===== src/rtl/cic_decim_mc.sv =====
// Multi-channel CIC decimator. A shared controller (ratio register, flush,
// decimation counter, warm-up) drives one integrator/comb/normaliser lane per
// channel. The ratio is a runtime power of two, and the output gain is
// normalised so that full scale does not depend on the ratio.

module cic_decim_mc_lane #(
    parameter int IN_W       = 1,
    parameter int ORDER      = 4,
    parameter int DIFF_DELAY = 1,
    parameter int ACC_W      = 26,
    parameter int OUT_W      = 24,
    parameter int SH_W       = 5
) (
    input  logic             clk,
    input  logic             rst,
    input  logic             flush,
    input  logic             en,
    input  logic             dec,
    input  logic             load,
    input  logic [SH_W-1:0]  sh,
    input  logic [IN_W-1:0]  x,
    output logic [OUT_W-1:0] y
);
    logic [ACC_W-1:0]                              xin;
    logic [ORDER-1:0][ACC_W-1:0]                   integ, integ_nxt, comb_in;
    logic [ORDER-1:0][DIFF_DELAY-1:0][ACC_W-1:0]   dly;
    logic [ACC_W-1:0]                              comb_out, scaled;

    // A PDM bit maps to +/-1; a wider sample is sign-extended
    if (IN_W == 1) begin : g_pdm
        always_comb xin = x[0] ? ACC_W'(1) : '1;
    end else begin : g_pcm
        always_comb xin = ACC_W'($signed(x));
    end

    // Integrator cascade; the last stage sees this cycle's update
    always_comb begin
        logic [ACC_W-1:0] a;
        a = xin;
        for (int i = 0; i < ORDER; i++) begin
            a            = a + integ[i];
            integ_nxt[i] = a;
        end
    end

    // Comb cascade evaluated on the decimated sample: y = x - x[n-M]
    always_comb begin
        logic [ACC_W-1:0] c;
        c = integ_nxt[ORDER-1];
        for (int s = 0; s < ORDER; s++) begin
            comb_in[s] = c;
            c          = c - dly[s][DIFF_DELAY-1];
        end
        comb_out = c;
    end

    // Gain normalisation: scale up by the ratio deficit, keep the top bits
    always_comb scaled = comb_out << sh;

    // Integrators advance only on accepted input samples
    always_ff @(posedge clk or negedge rst) begin
        if (!rst)       integ <= '0;
        else if (flush) integ <= '0;
        else if (en)    integ <= integ_nxt;
    end

    // Comb delay lines shift once per decimation point
    always_ff @(posedge clk or negedge rst) begin
        if (!rst)       dly <= '0;
        else if (flush) dly <= '0;
        else if (dec) begin
            for (int s = 0; s < ORDER; s++) begin
                dly[s][0] <= comb_in[s];
                for (int m = 1; m < DIFF_DELAY; m++) dly[s][m] <= dly[s][m-1];
            end
        end
    end

    // Output register holds between strobes, untouched by a flush
    always_ff @(posedge clk or negedge rst) begin
        if (!rst)      y <= '0;
        else if (load) y <= scaled[ACC_W-1 -: OUT_W];
    end
endmodule

module cic_decim_mc #(
    parameter int CHANNELS   = 2,
    parameter int IN_W       = 1,
    parameter int ORDER      = 4,
    parameter int DIFF_DELAY = 1,
    parameter int MAX_LOG2_R = 8,
    parameter int OUT_W      = 24
) (
    input  logic                      clk,
    input  logic                      rst,
    input  logic                      en,
    input  logic [CHANNELS*IN_W-1:0]  d_in,
    input  logic [3:0]                ratio_log2,
    output logic [CHANNELS*OUT_W-1:0] dout,
    output logic                      dout_valid
);
    localparam int IN_EFF = (IN_W == 1) ? 2 : IN_W;
    localparam int ACC_W  = IN_EFF + ORDER * MAX_LOG2_R;
    localparam int SH_W   = $clog2(ORDER * MAX_LOG2_R + 1);
    localparam int WU     = ORDER * DIFF_DELAY;
    localparam logic [MAX_LOG2_R-1:0] CNT_ONE = 1;

    localparam logic [0:0] ST_WARMUP = 1'b0;
    localparam logic [0:0] ST_RUN    = 1'b1;

    logic [3:0]            k_cl, k_reg, warm;
    logic [0:0]            state;
    logic [MAX_LOG2_R-1:0] cnt, cnt_max;
    logic [MAX_LOG2_R:0]   span;
    logic [SH_W-1:0]       sh;
    logic                  flush, en_acc, dec, load;

    // Clamp the requested ratio into 1..MAX_LOG2_R
    always_comb begin
        if (ratio_log2 == 4'd0)                  k_cl = 4'd1;
        else if (ratio_log2 > 4'(MAX_LOG2_R))    k_cl = 4'(MAX_LOG2_R);
        else                                     k_cl = ratio_log2;
    end

    // Decode flush, decimation point and normaliser shift from k_reg
    always_comb begin
        span    = (MAX_LOG2_R+1)'(1) << k_reg;
        span    = span - (MAX_LOG2_R+1)'(1);
        cnt_max = span[MAX_LOG2_R-1:0];
        flush   = (k_cl != k_reg);
        en_acc  = en && !flush;
        dec     = en_acc && (cnt == cnt_max);
        load    = dec && (state == ST_RUN);
        sh      = SH_W'(ORDER * (MAX_LOG2_R - int'(k_reg)));
    end

    // Ratio register, loaded on the flush cycle
    always_ff @(posedge clk or negedge rst) begin
        if (!rst)       k_reg <= 4'd1;
        else if (flush) k_reg <= k_cl;
    end

    // Decimation counter over accepted samples, wraps at the decimation point
    always_ff @(posedge clk or negedge rst) begin
        if (!rst)        cnt <= '0;
        else if (flush)  cnt <= '0;
        else if (en_acc) cnt <= dec ? '0 : cnt + CNT_ONE;
    end

    // Warm-up: the first ORDER*M decimation points are discarded
    always_ff @(posedge clk or negedge rst) begin
        if (!rst) begin
            warm  <= 4'd0;
            state <= ST_WARMUP;
        end else if (flush) begin
            warm  <= 4'd0;
            state <= ST_WARMUP;
        end else if (dec && state == ST_WARMUP) begin
            warm <= warm + 4'd1;
            if (warm == 4'(WU - 1)) state <= ST_RUN;
        end
    end

    // Output strobe, one cycle after a post-warm-up decimation point
    always_ff @(posedge clk or negedge rst) begin
        if (!rst) dout_valid <= 1'b0;
        else      dout_valid <= load;
    end

    for (genvar c = 0; c < CHANNELS; c++) begin : g_lane
        cic_decim_mc_lane #(
            .IN_W(IN_W), .ORDER(ORDER), .DIFF_DELAY(DIFF_DELAY),
            .ACC_W(ACC_W), .OUT_W(OUT_W), .SH_W(SH_W)
        ) u_lane (
            .clk(clk), .rst(rst), .flush(flush), .en(en_acc), .dec(dec),
            .load(load), .sh(sh), .x(d_in[c*IN_W +: IN_W]),
            .y(dout[c*OUT_W +: OUT_W])
        );
    end
endmodule


===== config.mk =====
export PLATFORM = asap7
export DESIGN_NAME = cic_decim_mc
export DESIGN_NICKNAME = d
export VERILOG_FILES = /design/src/rtl/cic_decim_mc.sv
export SDC_FILE = /design/constraint.sdc
export NUM_CORES = 2
export LEC_CHECK = 0
export BUFFER_PORTS_ARGS = -buffer_cell BUFx2_ASAP7_75t_R
export CAP_MARGIN = 20
export CORE_MARGIN = 1.2
export CORE_UTILIZATION = 40
export CORNER = BC
export CTS_CLUSTER_SIZE = 20
export DETAILED_ROUTE_END_ITERATION = 16
export GPL_ROUTABILITY_DRIVEN = 0
export PLACE_DENSITY = 0.66
export SLEW_MARGIN = 10
export SYNTH_ARGS = -nofsm -noshare
export SYNTH_HDL_FRONTEND = slang
export SYNTH_SLANG_ARGS = --single-unit

===== constraint.sdc =====
# times in ps, capacitances in fF
create_clock -name clk -period 4470 [get_ports clk]
set_clock_uncertainty 5 [all_clocks]
set_input_delay 670.5 -clock clk [delete_from_list [all_inputs] [get_ports clk]]
set_output_delay 670.5 -clock clk [all_outputs]
set_load 1 [all_outputs]

==> results.cfg <==
[outcome]
status = completed

[layout]
syn_to_final_growth_pct = 3.620
diodes = 0
drive_above_1_share = 0.3802
final_cell_area_um2 = 1026
final_nets = 7921
final_util = 0.4179
final_cells = 8323
reg_top3 = g_lane.u_lane.dly: 272 flops, g_lane.u_lane.integ: 272 flops, g_lane.u_lane.y: 48 flops

[timing]
rsz0062_at_grt = no
clock.fmax_mhz = 460.3
final_hold_viol_count = 0
fin_crit_sh = 0.4860
slew_violations = 0
whs_ps = 34.30
fin_crit_ps = 2173
fin_tns_setup_ps = 0
relSlewSlack = 0.09543
fin_ws_ps = 2297
tightestPinTransition_ps = 289.5
setup_viol = 0

[synthesis]
yosysUniqueCellTypes = 56
yosysSeqAreaShare = 0.2336
synth_area_um2 = 989.9
syn_avg_cell_area_um2 = 0.1315
synth_ff_type = DFFASRHQNx1
yosys_warnings = 1
yosys.area.top_type = DFFASRHQNx1
synth_top_area_frac = 0.2336
synthTopCellsByCount = NAND2x1 (703), XNOR2x2 (632), OA211x2 (616)
synth.most_common_cell = NAND2x1
synth.area.top_cells = DFFASRHQNx1 (23%), XNOR2x2 (10%), OA211x2 (7.3%), NAND2x1 (6.2%), AO21x1 (5.1%)
ys_ff_latch = 610
async_flop_share = 1.000
netlist_instances = 7527

[die]
fp.dieH_um = 52.15
initial_core_util = 0.4033
fp.coreArea_um2 = 2455
dieWidth_um = 52.15
dieArea_um2 = 2719
placementRows = 183
pin_count = 58

[power_and_ir_drop]
p_leak_nw = 650.1
powerDensity_nw_per_um2 = 1013
power_mw = 1.039
irDropWorstVdd_mv = 0.4847

[clocking]
cts_max_path_buffers = 3
h-tree-depth = 2
cts-root-buf = BUFx16f
insertion_delay_ps = 77
cts.repair.resized = 0
clkSlewWorstSetupHoldPaths_ps = 12
cts_tree = built
numCtsBuffers = 39
cts_setup_buffers = 0
cts_sinks = 610
hold_buffers = 0

[route]
post-route-drc-count = 0
firstDrtPassIters = 5
dr_total_vias = 73730
vias_per_cell = 8.859
ant_nets = 0
wirelength_mm = 21.58
wl_per_cell_um = 2.593
drt_iter0_drc = 2227

[setup_path]
crit_arrival_ps = 2224
critPathMaxStageDelay_ps = 97
crit_type = in -> reg
worst_path_most_repeated_cell = FAx1
slowest_stage = FAx1
crit_required_ps = 4521
crit_path_max_fanout = 40
start_kind = input port
worst_setup_path_end_kind = register

[job]
maxCapViolations = 0

[hold_path]
hp-class = reg -> reg

[global_route]
grt_max_degree = 139
grt_pass1_vias = 64190
grt-ovfl-total = 0
grt_use_total = 0.09148
grt_pass1_wl_mm = 33.61

[placement]
place_area_um2 = 1006
place_ws_ps = 2235
dp.cells = 8259
portBuffers = 57
place_hpwl_mm = 15.40
==> metal layers <==
metal | GRT usage | wire length [um] | part of all wire
M7 | 0 | 0 | 0
M6 | 0 | 1 | 0.000046
M5 | 0.009892 | 248 | 0.011
M4 | 0.01011 | 1905 | 0.088
M3 | 0.1877 | 10700 | 0.50
M2 | 0.2354 | 8729 | 0.40
==> power breakdown <==
| part | internal [mW] | switching [mW] |
|---|---|---|
| registers | 0.123 | 0.00780 |
| logic | 0.329 | 0.370 |
| clock network | 0.124 | 0.0835 |
| total | 0.577 | 0.461 |
==> cells by family after synthesis <==
kind of cell,count (synthesis),share of synthesized area
buf+inv,1025,0.05936
fa+ha+maj,428,0.06189
flops,610,0.2336
xor+xnor,807,0.1308
other cells,1,0.00004419
compound gates,2371,0.2996
simple gates,2285,0.2147
==> worst max-delay path, delay by kind of cell <==
kind                     cells  cell delay (ps)
adder cells (fa/ha/maj)     21              959
AO/OA/AOI/OAI               11              276
buffers and inverters        9              136
AND/OR/NAND/NOR              6              125
==> cells in the final DEF (no fill, tap or decap), types with 50 or more instances in the layout <==
cell type,netlist,routed
AND2x2,320,320
OA21x2,245,245
OR4x1,159,159
INVx1,593,592
OA31x2,61,61
DFFASRHQNx1,610,610
OR3x1,213,213
AOI211x1,73,73
AO22x1,66,66
XOR2x2,169,169
AO21x1,573,572
XNOR2x2,632,632
FAx1,70,70
NAND2x1,703,702
AOI21x1,130,130
AND4x1,162,162
OR2x2,205,205
NOR2x1,182,182
BUFx2,390,62
AO32x1,50,50
AO221x1,134,134
OA211x2,616,616
OAI21x1,101,101
AND3x1,185,185
TIEHIx1,1,610
AO211x2,92,92
MAJx2,358,358
==> final cells by class <==
class	count	area (um2)
tie cells	610	26.68
fillers	11540	1429
repair buffers	93	8.077
clock inverters	11	1.589
well taps	458	13.36
multi-input cells	5891	700.1
flip-flops and latches	610	231.2
inverters	597	26.24
clock buffers	53	18.44
==> path summary, 6_finish.rpt <==
check | from | endpoint | slack [ps] | cells past startpoint
worst max-delay path | d_in[1] | g_lane[1].u_lane.y[23] | 2297 | 47
worst min-delay path | g_lane[1].u_lane.y[20] | g_lane[1].u_lane.y[20] | 34 | 1
worst max register to register | g_lane[1].u_lane.integ[0] | g_lane[1].u_lane.y[23] | 2863 | 45
worst min register to register | g_lane[1].u_lane.y[20] | g_lane[1].u_lane.y[20] | 34 | 1
max in group asynchronous | rst | k_reg[0] | 3563 | 3
min in group asynchronous | rst | g_lane[1].u_lane.integ[5] | 588 | 1
(Power assumes the default switching activity.)
